`config.mk`:
```
export PLATFORM = asap7
export DESIGN_NAME = alu_issue_ctrl
export DESIGN_NICKNAME = d
export VERILOG_FILES = /design/src/rtl/alu_issue_ctrl.sv
export SDC_FILE = /design/constraint.sdc
export NUM_CORES = 1
export LEC_CHECK = 0
export BUFFER_PORTS_ARGS = -buffer_cell BUFx3_ASAP7_75t_R
export CORE_MARGIN = 2
export CORE_UTILIZATION = 35
export CORNER = BC
export CTS_CLUSTER_DIAMETER = 40
export DETAILED_ROUTE_END_ITERATION = 10
export PLACE_DENSITY = 0.51
export SLEW_MARGIN = 5
export SYNTH_ARGS = -nofsm -noshare
export SYNTH_HDL_FRONTEND = slang
export SYNTH_SLANG_ARGS = --single-unit
export TNS_END_PERCENT = 5
```
`constraint.sdc`:
```
# times in ps, capacitances in fF
create_clock -name clk -period 590 [get_ports clk]
set_clock_uncertainty 5 [all_clocks]
set_input_delay 88.5 -clock clk [delete_from_list [all_inputs] [get_ports clk]]
set_output_delay 88.5 -clock clk [all_outputs]
set_load 5 [all_outputs]
```
`src/rtl/alu_issue_ctrl.sv`:
```
// rtl/alu_issue_ctrl.sv - issue/writeback controller in front of a combinational 16-bit ALU
//
// Accepts one instruction per valid/ready handshake, reads operands from an
// internal 8-entry register file, presents them to the ALU as registered
// operands, then writes the ALU result back and latches the NZCV flags.
// One operation takes three cycles: IDLE (accept) -> EXEC -> DONE.
//
// Ports:
//   clk, rst_n                        clock, asynchronous active-low reset
//   instr_valid / instr_ready / instr instruction handshake;
//                                     instr = {op[2:0], rd[2:0], rs1[2:0], imm_sel, rs2_imm[5:0]}
//   host_wr_en / _addr / _data        register-file load port (IDLE only)
//   dbg_addr / dbg_data               combinational register-file read port
//   alu_a / alu_b / alu_ctrl          registered ALU operands and opcode
//   alu_result / alu_flags            ALU outputs {N,Z,C,V}
//   done / done_rd / done_data        one-cycle writeback-complete pulse with destination and value
//   flags_nzcv                        status register {N,Z,C,V}

module alu_issue_ctrl #(
  parameter int DATA_W  = 16,
  parameter bit R0_ZERO = 1'b1
) (
  input  logic              clk,
  input  logic              rst_n,
  input  logic              instr_valid,
  output logic              instr_ready,
  input  logic [15:0]       instr,
  input  logic              host_wr_en,
  input  logic [2:0]        host_wr_addr,
  input  logic [DATA_W-1:0] host_wr_data,
  input  logic [2:0]        dbg_addr,
  output logic [DATA_W-1:0] dbg_data,
  output logic [DATA_W-1:0] alu_a,
  output logic [DATA_W-1:0] alu_b,
  output logic [2:0]        alu_ctrl,
  input  logic [DATA_W-1:0] alu_result,
  input  logic [3:0]        alu_flags,
  output logic              done,
  output logic [2:0]        done_rd,
  output logic [DATA_W-1:0] done_data,
  output logic [3:0]        flags_nzcv
);

  localparam logic [1:0] ST_IDLE = 2'd0;
  localparam logic [1:0] ST_EXEC = 2'd1;
  localparam logic [1:0] ST_DONE = 2'd2;

  logic [1:0]        state;
  logic [DATA_W-1:0] rf [8];
  logic [2:0]        rd_q;

  logic [2:0]        f_op;
  logic [2:0]        f_rd;
  logic [2:0]        f_rs1;
  logic [2:0]        f_rs2;
  logic              f_imm_sel;
  logic [DATA_W-1:0] imm_ext;
  logic              accept;
  logic              host_en;
  logic              wb_en;

  assign f_op      = instr[15:13];
  assign f_rd      = instr[12:10];
  assign f_rs1     = instr[9:7];
  assign f_imm_sel = instr[6];
  assign f_rs2     = instr[5:3];
  assign imm_ext   = {{(DATA_W-6){1'b0}}, instr[5:0]};

  // r0 is hard-wired to zero on every read path when R0_ZERO is set.
  function automatic logic [DATA_W-1:0] rf_read(input logic [2:0] addr);
    if (R0_ZERO && addr == 3'd0) return '0;
    return rf[addr];
  endfunction

  assign instr_ready = (state == ST_IDLE);
  assign accept      = instr_valid && instr_ready;
  assign dbg_data    = rf_read(dbg_addr);

  // Host loads only land while idle; anything offered in EXEC/DONE is dropped.
  assign host_en = host_wr_en && (state == ST_IDLE) && !(R0_ZERO && host_wr_addr == 3'd0);
  assign wb_en   = (state == ST_EXEC) && !(R0_ZERO && rd_q == 3'd0);

  always_ff @(posedge clk or negedge rst_n) begin
    if (!rst_n) begin
      state      <= ST_IDLE;
      for (int i = 0; i < 8; i++) rf[i] <= '0;
      rd_q       <= 3'd0;
      alu_a      <= '0;
      alu_b      <= '0;
      alu_ctrl   <= 3'd0;
      done       <= 1'b0;
      done_rd    <= 3'd0;
      done_data  <= '0;
      flags_nzcv <= 4'd0;
    end else begin
      done <= 1'b0;
      case (state)
        ST_IDLE: begin
          // Operand reads below see the pre-edge register file, so an
          // instruction accepted alongside a host write gets the old value.
          if (host_en) rf[host_wr_addr] <= host_wr_data;
          if (accept) begin
            alu_ctrl <= f_op;
            alu_a    <= rf_read(f_rs1);
            alu_b    <= f_imm_sel ? imm_ext : rf_read(f_rs2);
            rd_q     <= f_rd;
            state    <= ST_EXEC;
          end
        end
        ST_EXEC: begin
          if (wb_en) rf[rd_q] <= alu_result;
          // Flags update even when the destination is a discarded r0.
          flags_nzcv <= alu_flags;
          done_data  <= alu_result;
          done_rd    <= rd_q;
          done       <= 1'b1;
          state      <= ST_DONE;
        end
        ST_DONE: state <= ST_IDLE;
        default: state <= ST_IDLE;
      endcase
    end
  end

endmodule
```
; ---- Word level (Yosys, flattened, before mapping)
; Index checks and enable logic that the tools add are counted.
; W data, S select, Z words.
[totals]
reg_bits = 192
in_bits = 62
out_inout_bits = 76
word_cells = 85
[classes]
magnitude_cmp = 7
n_eq_ne = 4
mux = 35
bitwise_logic = 5
reduce_logical = 17
[op_table]
columns = op, count
row1 = $bwmux W128, 2
row2 = $mux W128, 2
row3 = $pmux W128 S2, 1
row4 = $mux W16, 15
row5 = $bmux W16 S3, 3
row6 = $demux W16 S3, 2
row7 = $ge A4 B4 Y1 const B, 5
row8 = $not A3 Y4, 5
row9 = $logic_not A3 Y1, 5
row10 = $lt A4 B1 Y1 const B, 2
row11 = $mux W1, 8
row12 = $logic_and A1 B1 Y1, 6
row13 = $ne A2 B1 Y1 const B, 2
row14 = $pmux W2 S2, 1
row15 = $reduce_and A3 Y1, 1
row16 = $eq A2 B1 Y1 const B, 1
row17 = $logic_not A1 Y1, 2
row18 = $logic_not A2 Y1, 1
row19 = $mux W2, 1
row20 = $ne A2 B2 Y1 const B, 1
row21 = $reduce_and A2 Y1, 1
row22 = $reduce_bool A2 Y1, 1

; ---- Logic depth before layout (Yosys ltp)
; Gate-level depths: netlist of run 1.
[depth]
ltp_word = 8
depth_mapped = 9
ltp_nobuf = 6

; ---- Worst setup path after synthesis of run 1
; No wires, ideal clock.
[synth_timing]
path_kind = input to output
start = in dbg_addr[1]
end = out dbg_data[11]
t_arrival_ps = 221.1
required_time_ps = 496.5
path_slack_ps = 275.4
stages = 5
path_buffers = 3
cell_sequence = BUFx3 BUFx2 BUFx2 OA211x2 OA21x2
[synth_between]
elab_chain_len = 5
word_cells_on_any_way = 7
cone_classes = mux (5) / bitwise (1) / reduce/logical (1)
[synth_lines]
columns = element, line
row1 = "start, declared", 31  ; input logic [2:0] dbg_addr,
row2 = $not A3 Y4 (implied by the code), 72  ; return rf[addr];
row3 = $bmux W16 S3, 72
row4 = $mux W16 (implied by the code) (2 in a row), 72
row5 = $mux W16 (*), 72
row6 = "end, declared", 32  ; output logic [DATA_W-1:0] dbg_data,
; Every way passes the cells marked *; elsewhere a longest branch is shown, timed or not. The select of a mux whose other input is x is not followed.

; ---- Worst setup path after layout of run 1
[layout_timing]
start = reg state[0]
end = reg rf[58] (netlist bit)
[layout_between]
elab_chain_len = 5
word_cells_on_any_way = 10
cone_classes = eq/ne (3) / mux (1) / reduce/logical (6)
[layout_lines]
columns = element, line
row1 = "start, declared", 48  ; logic [1:0] state;
row2 = "start signal, assigned", 85  ; state <= ST_IDLE;
row3 = "start signal, assigned", 107  ; state <= ST_EXEC;
row4 = "start signal, assigned", 117  ; state <= ST_DONE;
row5 = $logic_not A2 Y1, "80, 97"
row6 = $logic_and A1 B1 Y1 (2 in a row), 80  ; assign host_en = host_wr_en && (state == ST_IDLE) && !(R0_ZERO && host_wr_addr == 3'd0);
row7 = $ne A2 B1 Y1 (no line), -
row8 = $reduce_and A3 Y1 (no line), -
row9 = "end signal, assigned by index", 101  ; if (host_en) rf[host_wr_addr] <= host_wr_data;
row10 = "end signal, assigned by index", 111  ; if (wb_en) rf[rd_q] <= alu_result;
row11 = "end, declared", 49  ; logic [DATA_W-1:0] rf [8];
; Parallel ways exist; a longest one is shown, timed or not.
; A chain may end at the register's enable or synchronous reset.

==> results of run 1 <==
[layout make-up]
type	count	area [sq um]	share of cell area
timing repair buffer	144	12.7	0.0641
clock buffer	20	5.95	0.0301
inverter	143	6.31	0.0319
tap	164	4.78	0.0242
clock inverter	12	1.76	0.00892
tie	176	7.70	0.0389
multi-input combinational	900	91.9	0.465
sequential	176	66.7	0.337
[kinds of logic (layout without fill, tap and decap cells)]
logic type,count (synthesis),count (layout)
compound gates,541,541
buf+inv,270,319
flops,176,176
other cells,1,176
simple gates,359,359
[worst register-to-register path: stages (launching register included)]
cell and delay [ps]:
DFFASRHQNx1 69, INVx2 44, NAND2x2 63, INVx1 14, BUFx3 38, AO32x1 116, BUFx3 56, OAI21x1 14
[placed cells by master (no fill, tap or decap), drive strengths merged]
| master | instances |
|---|---|
| AO21 | 158 |
| OAI21 | 60 |
| AO221 | 43 |
| OR4 | 1 |
| CKINVDC | 3 |
| AOI22 | 11 |
| AND2 | 61 |
| AO22 | 5 |
| DFFASRHQN | 176 |
| OR3 | 24 |
| INV | 152 |
| BUF | 164 |
| TIEHI | 176 |
| NOR2 | 79 |
| OA21 | 67 |
| NAND2 | 134 |
| OA31 | 1 |
| OR2 | 11 |
| OA211 | 66 |
| AO32 | 130 |
| AND3 | 49 |
[metal layers]
metal	GRT usage	part of all wire	vias up
M1	-	-	5072
M2	0.241	0.45	8262
M3	0.154	0.42	1133
M4	0.0348	0.11	125
M5	0.0234	0.028	0
M6	0	0	0
M7	0	0	-
[state kept, by name (all words and copies together) (netlist names)]
name,cells
rf,112
alu_a,16
alu_b,16
done_data,16
flags_nzcv,4
alu_ctrl,3
done_rd,3
rd_q,3
state,2
done,1
[through the flow]
| stage | power, W | area, sq um | setup WS (ps) | cells |
|---|---|---|---|---|
| after floorplan | 0.00165 | 184 | 275 | 1522 |
| after global placement | 0.00189 | 190 | 164 | 1703 |
| after detailed placement | 0.00189 | 190 | 164 | 1703 |
| after CTS | 0.00241 | 198 | 164 | 1735 |
| after global routing | 0.00249 | 198 | 141 | 1735 |
| final | 0.00241 | 198 | 150 | 1735 |
[worst max-delay path by stage]
stage                         to  slack (ps)  depth (start not counted)
detailed placement  dbg_data[14]         164                          6
CTS                 dbg_data[14]         164                          6
global route              rf[60]         141                          7
global placement    dbg_data[14]         164                          6
finish                    rf[58]         150                          7
floorplan           dbg_data[11]         275                          5
[power by group through the flow]
stage | combinational (W) | clock [W] | sequential, W
floorplan | 0.000811 | 0 | 0.000841
global placement | 0.000985 | 0 | 0.000904
detailed placement | 0.000988 | 0 | 0.000903
CTS | 0.000992 | 0.000523 | 0.000895
global route | 0.00104 | 0.000538 | 0.000911
finish | 0.000992 | 0.000516 | 0.000900
==> summary.txt, run 1 <==
Status
  • Status: finished clean

Power
  • P_sw: 0.000943 W
  • Register share of total power: 0.374
  • Leak Pwr: 98.8 nW
  • Share of power burned in combinational logic: 0.412
  • Clock share of power: 0.214
  • Power per Cell Area: 12200 nW/um^2
  • Switch share: 0.392
  • VDD IR max: 0.00280 V
  • Cell internal pwr: 0.00146 W

Floorplan
  • Core Rows: 82
  • Die W: 26.4 um
  • Die area: 698 sq um
  • Core footprint: 495 sq um
  • Initial core utilization: 0.356
  • I/O pin cnt: 138
  • DIE HEIGHT: 26.4 um

Synth
  • Simple-gate share of the synthesized area: 0.184
  • Largest family of logic cells by synthesized area: compound AO/OA/AOI/OAI gates
  • Synth Instances: 1347
  • Sequential area share after synthesis: 0.379
  • Post-synth design cell area: 176 sq um
  • Top cells by area, synth: DFFASRHQNx1 38%, AO32x1 8.6%, AO21x1 7.4%, NAND2x1 5.9%, OA211x2 4.4%
  • Most frequent cell after synthesis: DFFASRHQNx1
  • YS warnings: 1
  • Yosys reg bits: 176
  • Post-synthesis compound-gate area fraction: 0.337
  • Top cell type by total area after synthesis: DFFASRHQNx1
  • Post-synth top cells: 176 x DFFASRHQNx1, 148 x AO21x1, 140 x INVx1
  • Syn avg cell area: 0.131 sq um
  • Synth unique cells: 30
  • Post-synthesis async set-or-reset flop share: 1.00
  • Adder and majority gate portion of the synthesized area: 0
  • Top_reg_cell synth: DFFASRHQNx1
  • Synth top area share: 0.379
  • XOR/XNOR Fraction of Synth Area: 0

Worst setup path
  • Critical R2R Capture: rf[58]
  • CP arrival: 478 ps
  • Worst reg2reg startpoint: state[0]
  • Peak per-stage delay on the critical path: 104 ps
  • Most Frequent Cell on Critical Path: BUFx3
  • Worst EP required: 628 ps
  • Critical path origin: state[0]
  • FF-to-FF path depth: 7
  • Buffers & Inverters on Critical Path: 4
  • CP max-delay cell: AO32x1
  • CP cell instances: INVx2 > NAND2x2 > INVx1 > BUFx3 > AO32x1 > BUFx3 > OAI21x1
  • Critical path class: reg -> reg
  • CP top delay family: buffers and inverters
  • Setup slack, reg-to-reg: 150 ps
  • Worst-path fanout max: 56
  • Worst setup SP type: register
  • Critical path capture point type: register

Routing
  • Routed len/inst: 3.14 um
  • DR vias/cell: 8.41
  • DRT Pass-1 Iters: 4
  • DRC: 0
  • Vias: 14592
  • M2 WL: 2430 um
  • ANT nets after route: 0
  • WL final: 5460 um
  • M4 wire len: 580 um
  • Wire length on M3: 2290 um
  • Initial DRC Count: 382

Clock network
  • Root buf cell: BUFx8
  • Clk Latency, worst-skew pair: 67 ps
  • Post-CTS Setup Inserts: 0
  • CTS Buffer Depth: 2
  • Num CTS Buffers: 17
  • Hold_buf cts: 0
  • Post-CTS Resized: 0
  • CTS HTree Levels: 4
  • Clock transition at the registers of the reported paths: 12 ps
  • Sink Count: 176
  • CTS tree: built

STA
  • Hold WS: 31.9 ps
  • Tcrit/Tclk final: 0.746
  • Slew @ Worst Pin: 283 ps
  • Max Fclk: 2270 MHz
  • Max_slew headroom: 0.117
  • Fin. max-slew vios: 0
  • RSZ-0062 raised after global routing: false
  • Final setup TNS: 0 ps
  • Final min period: 440 ps
  • Final Setup Violations: 0
  • Hold Fails Final Rpt: 0

Final layout
  • Final Core Density: 0.400
  • Filler Cells Inserted: 2616
  • Fraction of layout cells with a size suffix above 1: 0.262
  • Area growth syn-to-layout: 12.3%
  • Nets: 1620
  • Antenna cells: 0

Placed design
  • GPL Wtd Cong: 0.581
  • PortBufs: 137
  • Detailed placement HPWL: 3950 um

Global routing
  • Gr ovfl total: 0
  • Pin count of the biggest net entering global routing: 98
  • Number of global-route vias before repair: 11918
  • Gr usage total: 0.0916
  • First-pass GRT wire length: 7850 um

Flow run
  • Maxcap violations: 0

Min path
  • Min-delay worst type: in -> async
Note: power is estimated with default switching activity, not from simulation.
==> run 2, diff against run 1 <==
==> constraint.sdc (replaced) <==
# times in ps, capacitances in fF
create_clock -name clk -period 420 [get_ports clk]
set_clock_uncertainty 5 [all_clocks]
set_input_delay 63 -clock clk [delete_from_list [all_inputs] [get_ports clk]]
set_output_delay 63 -clock clk [all_outputs]
set_load 5 [all_outputs]
==> summary.txt, run 2 (synthesized netlist as in run 1, its figures left out) <==
Clock network
  • Clock transition at the registers of the reported paths: 11 ps (about the same)
  • Hold_buf cts: 0 (unchanged)
  • Post-CTS Resized: 0 (unchanged)
  • Clk Latency, worst-skew pair: 63 ps (-4 ps)
  • CTS Buffer Depth: 2 (unchanged)
  • Num CTS Buffers: 17 (unchanged)
  • Sink Count: 176 (unchanged)
  • CTS tree: built
  • Post-CTS Setup Inserts: 0 (unchanged)
  • CTS HTree Levels: 4 (unchanged)
  • Root buf cell: BUFx8

Final layout
  • Cell Count, Final, Fillers Out: 1747 (+0.69%)
  • Largest register FFs: 112 (unchanged)
  • Reg with most FFs: rf
  • Commonest non-fill, non-tap cells in the layout: 176 x DFFASRHQNx1, 176 x TIEHIx1, 152 x BUFx3
  • Antenna cells: 0 (unchanged)
  • Filler Cells Inserted: 2543 (-2.8%)
  • Area growth syn-to-layout: 12.6%
  • Fraction of layout cells with a size suffix above 1: 0.268 (+0.00559)
  • Final Core Density: 0.401 (+0.00103)
  • Nets: 1634 (+0.86%)

Global routing
  • Top Usage Layer GRT: M2
  • First-pass GRT wire length: 7650 um (-2.5%)
  • Gr ovfl total: 0 (unchanged)
  • Grt M3 use: 0.145 (-0.00922)
  • M2 usage: 0.239 (-0.00167)
  • M4 usage: 0.0356 (+0.000822)
  • Number of global-route vias before repair: 11671 (-2.1%)
  • Gr usage total: 0.0888 (-0.00283)
  • Pin count of the biggest net entering global routing: 53 (-46%)

Routing
  • DRT Pass-1 Iters: 4 (unchanged)
  • Wire length on M3: 2210 um (-3.3%)
  • M4 wire len: 582 um (+0.34%)
  • Initial DRC Count: 510 (+34%)
  • Routed len/inst: 3.04 um (-3.3%)
  • Vias: 14605 (+0.089%)
  • DRC: 0 (unchanged)
  • M2 WL: 2380 um (-2.2%)
  • DR vias/cell: 8.36 (-0.60%)
  • ANT nets after route: 0 (unchanged)
  • WL final: 5310 um (-2.7%)

STA
  • Final min period: 350 ps (-89.6 ps)
  • Slew @ Worst Pin: 129 ps (-154 ps)
  • Final setup TNS: 0 ps (unchanged)
  • Final Setup Violations: 0 (unchanged)
  • Tcrit/Tclk final: 0.834 (+0.0885)
  • Max Fclk: 2850 MHz (+26%)
  • Hold Fails Final Rpt: 0 (unchanged)
  • RSZ-0062 raised after global routing: false
  • Max_slew headroom: 0.597 (+0.481)
  • Fin. max-slew vios: 0 (unchanged)

Worst setup path
  • Worst-path fanout max: 32 (-43%)
  • Critical path class: reg -> reg
  • Worst EP required: 467 ps (-161 ps)
  • CP arrival: 398 ps (-81 ps)
  • Worst setup SP type: register
  • Setup slack, reg-to-reg: 70 ps (-80 ps)
  • Critical path capture point type: register

Floorplan
  • Core Rows: 82 (unchanged)
  • I/O pin cnt: 138 (unchanged)
  • Die W: 26.4 um (unchanged)
  • Die area: 698 sq um (unchanged)
  • Initial core utilization: 0.356 (unchanged)
  • DIE HEIGHT: 26.4 um (unchanged)
  • Core footprint: 495 sq um (unchanged)

Flow run
  • Maxcap violations: 0 (unchanged)

Placed design
  • Detailed placement HPWL: 3890 um (-1.5%)
  • Placed cells: 1717 (+0.82%)
  • GPL Wtd Cong: 0.574 (-1.3%)
  • PortBufs: 137 (unchanged)

Min path
  • Min-delay worst type: in -> async

Power
  • VDD IR max: 0.00415 V (+48%)
  • Leak Pwr: 99.9 nW (+1.1%)
  • Power per Cell Area: 16900 nW/um^2 (+39%)

Status
  • Status: finished clean
[run 2: cell types whose count changed in the layout (fill, tap and decap cells not counted)]
cell | previous run | this run
BUFx12 | 2 | 0
BUFx2 | 0 | 1
BUFx3 | 142 | 152
BUFx6f | 1 | 5
BUFx8 | 2 | 5
CKINVDCx5p33 | 3 | 0
INVx3 | 4 | 5
INVx4 | 2 | 1
INVx5 | 4 | 3
[run 2: per-layer routing]
layer / share of wire / up-vias
M7: 0 / -
M6: 0 / 0
M1: - / 5098
M4: 0.11 / 97
M5: 0.025 / 0
M2: 0.45 / 8278
M3: 0.42 / 1132
[run 2: layout make-up]
| cell class | instances | area, sq um | share of cell area |
|---|---|---|---|
| Inverter | 143 | 6.31 | 0.0318 |
| Tap cell | 164 | 4.78 | 0.0241 |
| Clock inverter | 8 | 0.685 | 0.00346 |
| Tie cell | 176 | 7.70 | 0.0388 |
| Sequential cell | 176 | 66.7 | 0.336 |
| Multi-Input combinational cell | 900 | 91.9 | 0.463 |
| Timing Repair Buffer | 158 | 14.1 | 0.0712 |
| Clock buffer | 22 | 6.08 | 0.0307 |
[run 2: critical path, cell delays in order (launching register included)]
cell and delay [ps]:
DFFASRHQNx1 67, INVx2 45, NAND2x2 23, INVx1 50, AO32x1 45, BUFx3 38
NAND2x1 28, OAI21x1 11
[run 2: worst paths after layout]
kind / from / to / cells past startpoint
setup / recovery: state[0] / rf[58] / 7
hold / removal: rst_n / alu_b[7] / 1
setup reg to reg: state[0] / rf[58] / 7
hold reg to reg: rf[16] / rf[16] / 1
max in group asynchronous: rst_n / rd_q[0] / 2
min in group clk: alu_flags[0] / flags_nzcv[0] / 3
[run 2: power by group]
group          total (W)  internal [W]  switching (W)
combinational    0.00139      0.000692       0.000695
sequential       0.00127      0.000937       0.000335
clock           0.000699      0.000421       0.000278
total            0.00336       0.00205        0.00131
[run 2: metrics by stage]
step / total power, W / setup WS [ps] / hold slack (ps) / area [sq um]
floorplan: 0.00232 / 156 / 31.8 / 184
global placement: 0.00265 / 95.0 / 33.0 / 192
detailed placement: 0.00266 / 87.7 / 33.3 / 192
CTS: 0.00336 / 81.0 / 5.70 / 198
global route: 0.00347 / 62.2 / 2.43 / 198
finish: 0.00336 / 69.6 / 6.97 / 198
==> run 3, diff against run 2 <==
--- a/config.mk
+++ b/config.mk
@@ -5,6 +5,7 @@
 export SDC_FILE = /design/constraint.sdc
 export NUM_CORES = 1
 export LEC_CHECK = 0
+export ABC_AREA = 1
 export BUFFER_PORTS_ARGS = -buffer_cell BUFx3_ASAP7_75t_R
 export CORE_MARGIN = 2
 export CORE_UTILIZATION = 35
==> constraint.sdc (replaced) <==
# times in ps, capacitances in fF
create_clock -name clk -period 340 [get_ports clk]
set_clock_uncertainty 5 [all_clocks]
set_input_delay 51 -clock clk [delete_from_list [all_inputs] [get_ports clk]]
set_output_delay 51 -clock clk [all_outputs]
set_load 5 [all_outputs]
==> summary.txt, run 3 <==
Routing
  • Vias: 15786 (+8.1%)
  • DRC: 0 (unchanged)
  • ANT nets after route: 0 (unchanged)
  • WL final: 5870 um (+11%)
  • Initial DRC Count: 349 (-32%)
  • DRT Pass-1 Iters: 4 (unchanged)
  • Routed len/inst: 2.79 um (-8.1%)
  • DR vias/cell: 7.50 (-10%)

Worst setup path
  • Worst-path fanout max: 30 (-6.3%)
  • Critical R2R Capture: rf[107]
  • Worst reg2reg startpoint: state[0]
  • CP arrival: 252 ps (-146 ps)
  • CP cell instances: NAND2x1 > INVx1 > BUFx6f > BUFx3
  • Setup slack, reg-to-reg: 68 ps (-2 ps)
  • Worst EP required: 284 ps (-183 ps)
  • Peak per-stage delay on the critical path: 74 ps (+7 ps)
  • CP top delay family: flip-flops
  • CP max-delay cell: DFFASRHQNx1
  • Critical path class: reg -> out
  • Worst setup SP type: register
  • FF-to-FF path depth: 5 (-2)
  • Critical path capture point type: output port
  • Buffers & Inverters on Critical Path: 3 (unchanged)

Placed design
  • PortBufs: 137 (unchanged)
  • Pre-CTS WS: 74.8 ps (-12.9 ps)
  • Detailed placement HPWL: 4640 um (+19%)
  • GPL Wtd Cong: 0.583 (+1.7%)

Power
  • Leak Pwr: 115 nW (+15%)
  • Share of power burned in combinational logic: 0.433 (+0.020)
  • Switch share: 0.433 (+0.0436)
  • Power per Cell Area: 15500 nW/um^2 (-8.3%)
  • Clock share of power: 0.252 (+0.044)
  • P_sw: 0.00157 W (+20%)
  • VDD IR max: 0.00534 V (+29%)
  • Cell internal pwr: 0.00206 W (+0.37%)
  • Register share of total power: 0.315 (-0.064)

Clock network
  • Clock transition at the registers of the reported paths: 12 ps (about the same)
  • Num CTS Buffers: 17 (unchanged)
  • Post-CTS Setup Inserts: 0 (unchanged)
  • CTS HTree Levels: 4 (unchanged)
  • Hold_buf cts: 29 (+29)
  • Post-CTS Resized: 0 (unchanged)
  • Sink Count: 176 (unchanged)
  • Clk Latency, worst-skew pair: 64 ps (about the same)
  • CTS tree: built
  • Root buf cell: BUFx8
  • CTS Buffer Depth: 2 (unchanged)

Flow run
  • Maxcap violations: 0 (unchanged)

Final layout
  • Fraction of layout cells with a size suffix above 1: 0.167 (-0.101)
  • Commonest non-fill, non-tap cells in the layout: 329 x OAI21x1, 210 x INVx1, 200 x AO21x1
  • Filler Cells Inserted: 2981 (+17%)
  • Commonest non-fill, non-tap cell in the layout: OAI21x1
  • Antenna cells: 0 (unchanged)
  • Area growth syn-to-layout: 13.0%
  • Nets: 1975 (+21%)
  • Largest register FFs: 112 (unchanged)
  • Reg with most FFs: rf

Synth
  • Synth unique cells: 28 (-6.7%)
  • Post-synth design cell area: 207 sq um (+17%)
  • Top_reg_cell synth: DFFASRHQNx1
  • Synth top area share: 0.323 (-0.0561)
  • Synth Instances: 1662 (+23%)
  • Most frequent cell after synthesis: OAI21x1
  • Top cells by area, synth: DFFASRHQNx1 32%, OAI21x1 19%, AO21x1 8.5%, NOR2x1 8.5%, AOI21x1 6.0%
  • YS warnings: 1 (unchanged)
  • Yosys reg bits: 176 (unchanged)
  • Post-synthesis async set-or-reset flop share: 1.00 (unchanged)
  • Post-synth top cells: 329 x OAI21x1, 210 x INVx1, 200 x AO21x1, 200 x NOR2x1, 176 x DFFASRHQNx1
  • Syn avg cell area: 0.124 sq um (-4.9%)
  • Top cell type by total area after synthesis: DFFASRHQNx1
  • Sequential area share after synthesis: 0.323 (-0.0561)

Global routing
  • Gr ovfl total: 0 (unchanged)
  • Pin count of the biggest net entering global routing: 91 (+72%)
  • First-pass GRT wire length: 8730 um (+14%)
  • M2 usage: 0.239 (-0.000423)
  • Grt M3 use: 0.151 (+0.00611)
  • Top Usage Layer GRT: M2
  • Gr usage total: 0.0886 (-0.000207)
  • Number of global-route vias before repair: 13582 (+16%)
  • M4 usage: 0.0256 (-0.00996)

Floorplan
  • Die area: 801 sq um (+15%)
  • Die W: 28.3 um (+7.1%)
  • DIE HEIGHT: 28.3 um (+7.1%)
  • Core Rows: 89 (+8.5%)
  • Initial core utilization: 0.355 (-0.00103)
  • Core footprint: 583 sq um (+18%)
  • I/O pin cnt: 138 (unchanged)

STA
  • Hold Fails Final Rpt: 0 (unchanged)
  • Final setup TNS: 0 ps (unchanged)
  • Slew @ Worst Pin: 192 ps (+63.2 ps)
  • Final Setup Violations: 0 (unchanged)
  • Fin. max-slew vios: 0 (unchanged)
  • RSZ-0062 raised after global routing: false
  • Tcrit/Tclk final: 0.905
  • Final min period: 308 ps
  • Final WS setup: 32.1 ps (-37.5 ps)
  • Max Fclk: 3250 MHz
  • Max_slew headroom: 0.400 (-0.198)

Status
  • Status: finished clean

Min path
  • Min-delay worst type: in -> reg
  • Worst Hold Path EP: alu_ctrl[0]
  • Hold path depth: 3
  • Hold_sp: instr[13]
==> run 3: worst reg2reg max path: stages, from the launching register on <==
cell,delay (ps)
DFFASRHQNx1,74
NOR2x2,36
OAI21x1,19
NAND2x2,30
OAI21x1,59
OAI21x1,31
==> run 3: worst max path at each step <==
stage / from / end / cells after the start
4_1_cts: state[0] / instr_ready / 4
2_1_floorplan: dbg_addr[1] / dbg_data[11] / 7
3_5_place_dp: state[0] / rf[19] / 7
3_3_place_gp: state[0] / rf[19] / 7
6_report: state[0] / instr_ready / 4
5_1_grt: state[0] / instr_ready / 4
==> run 3: area by class of cell <==
class / count / area (sq um) / share of cell area
Inverter: 214 / 9.46 / 0.0405
Tap cell: 178 / 5.19 / 0.0222
Clock buffer: 26 / 6.74 / 0.0288
Tie cell: 176 / 7.70 / 0.0330
Clock inverter: 6 / 0.539 / 0.00231
Sequential cell: 176 / 66.7 / 0.286
Timing Repair Buffer: 216 / 19.2 / 0.0821
Multi-Input combinational cell: 1112 / 118 / 0.506
==> run 3: power by group through the flow <==
stage	Sequential, W	Clock (W)	Combinational (W)
finish	0.00114	0.000916	0.00157
global route	0.00115	0.000955	0.00165
CTS	0.00114	0.000931	0.00158
detailed placement	0.00115	0	0.00157
global placement	0.00115	0	0.00156
floorplan	0.00109	0	0.00129
==> run 3: cells by family after synthesis <==
group                  after synthesis  share of synthesized area
AND/OR/NAND/NOR                    363                      0.163
other                                1                   0.000212
AO/OA/AOI/OAI                      749                      0.408
buffers and inverters              373                      0.106
flip-flops                         176                      0.323
==> run 3: stage by stage <==
step,std cells,area (sq um),hold WS [ps],power (W),util
after floorplan,1837,214,29.1,0.00238,-
after global placement,2042,224,41.6,0.00271,0.385
after detailed placement,2042,224,41.8,0.00272,0.385
after CTS,2103,234,1.21,0.00365,0.401
after global routing,2104,234,2.34,0.00376,0.401
final,2104,234,6.97,0.00363,0.401
==> run 3: routing by layer <==
layer / part of all wire / routed length (um)
M2: 0.46 / 2680
M3: 0.43 / 2520
M4: 0.084 / 491
M5: 0.030 / 178
M6: 0 / 0
M7: 0 / 0
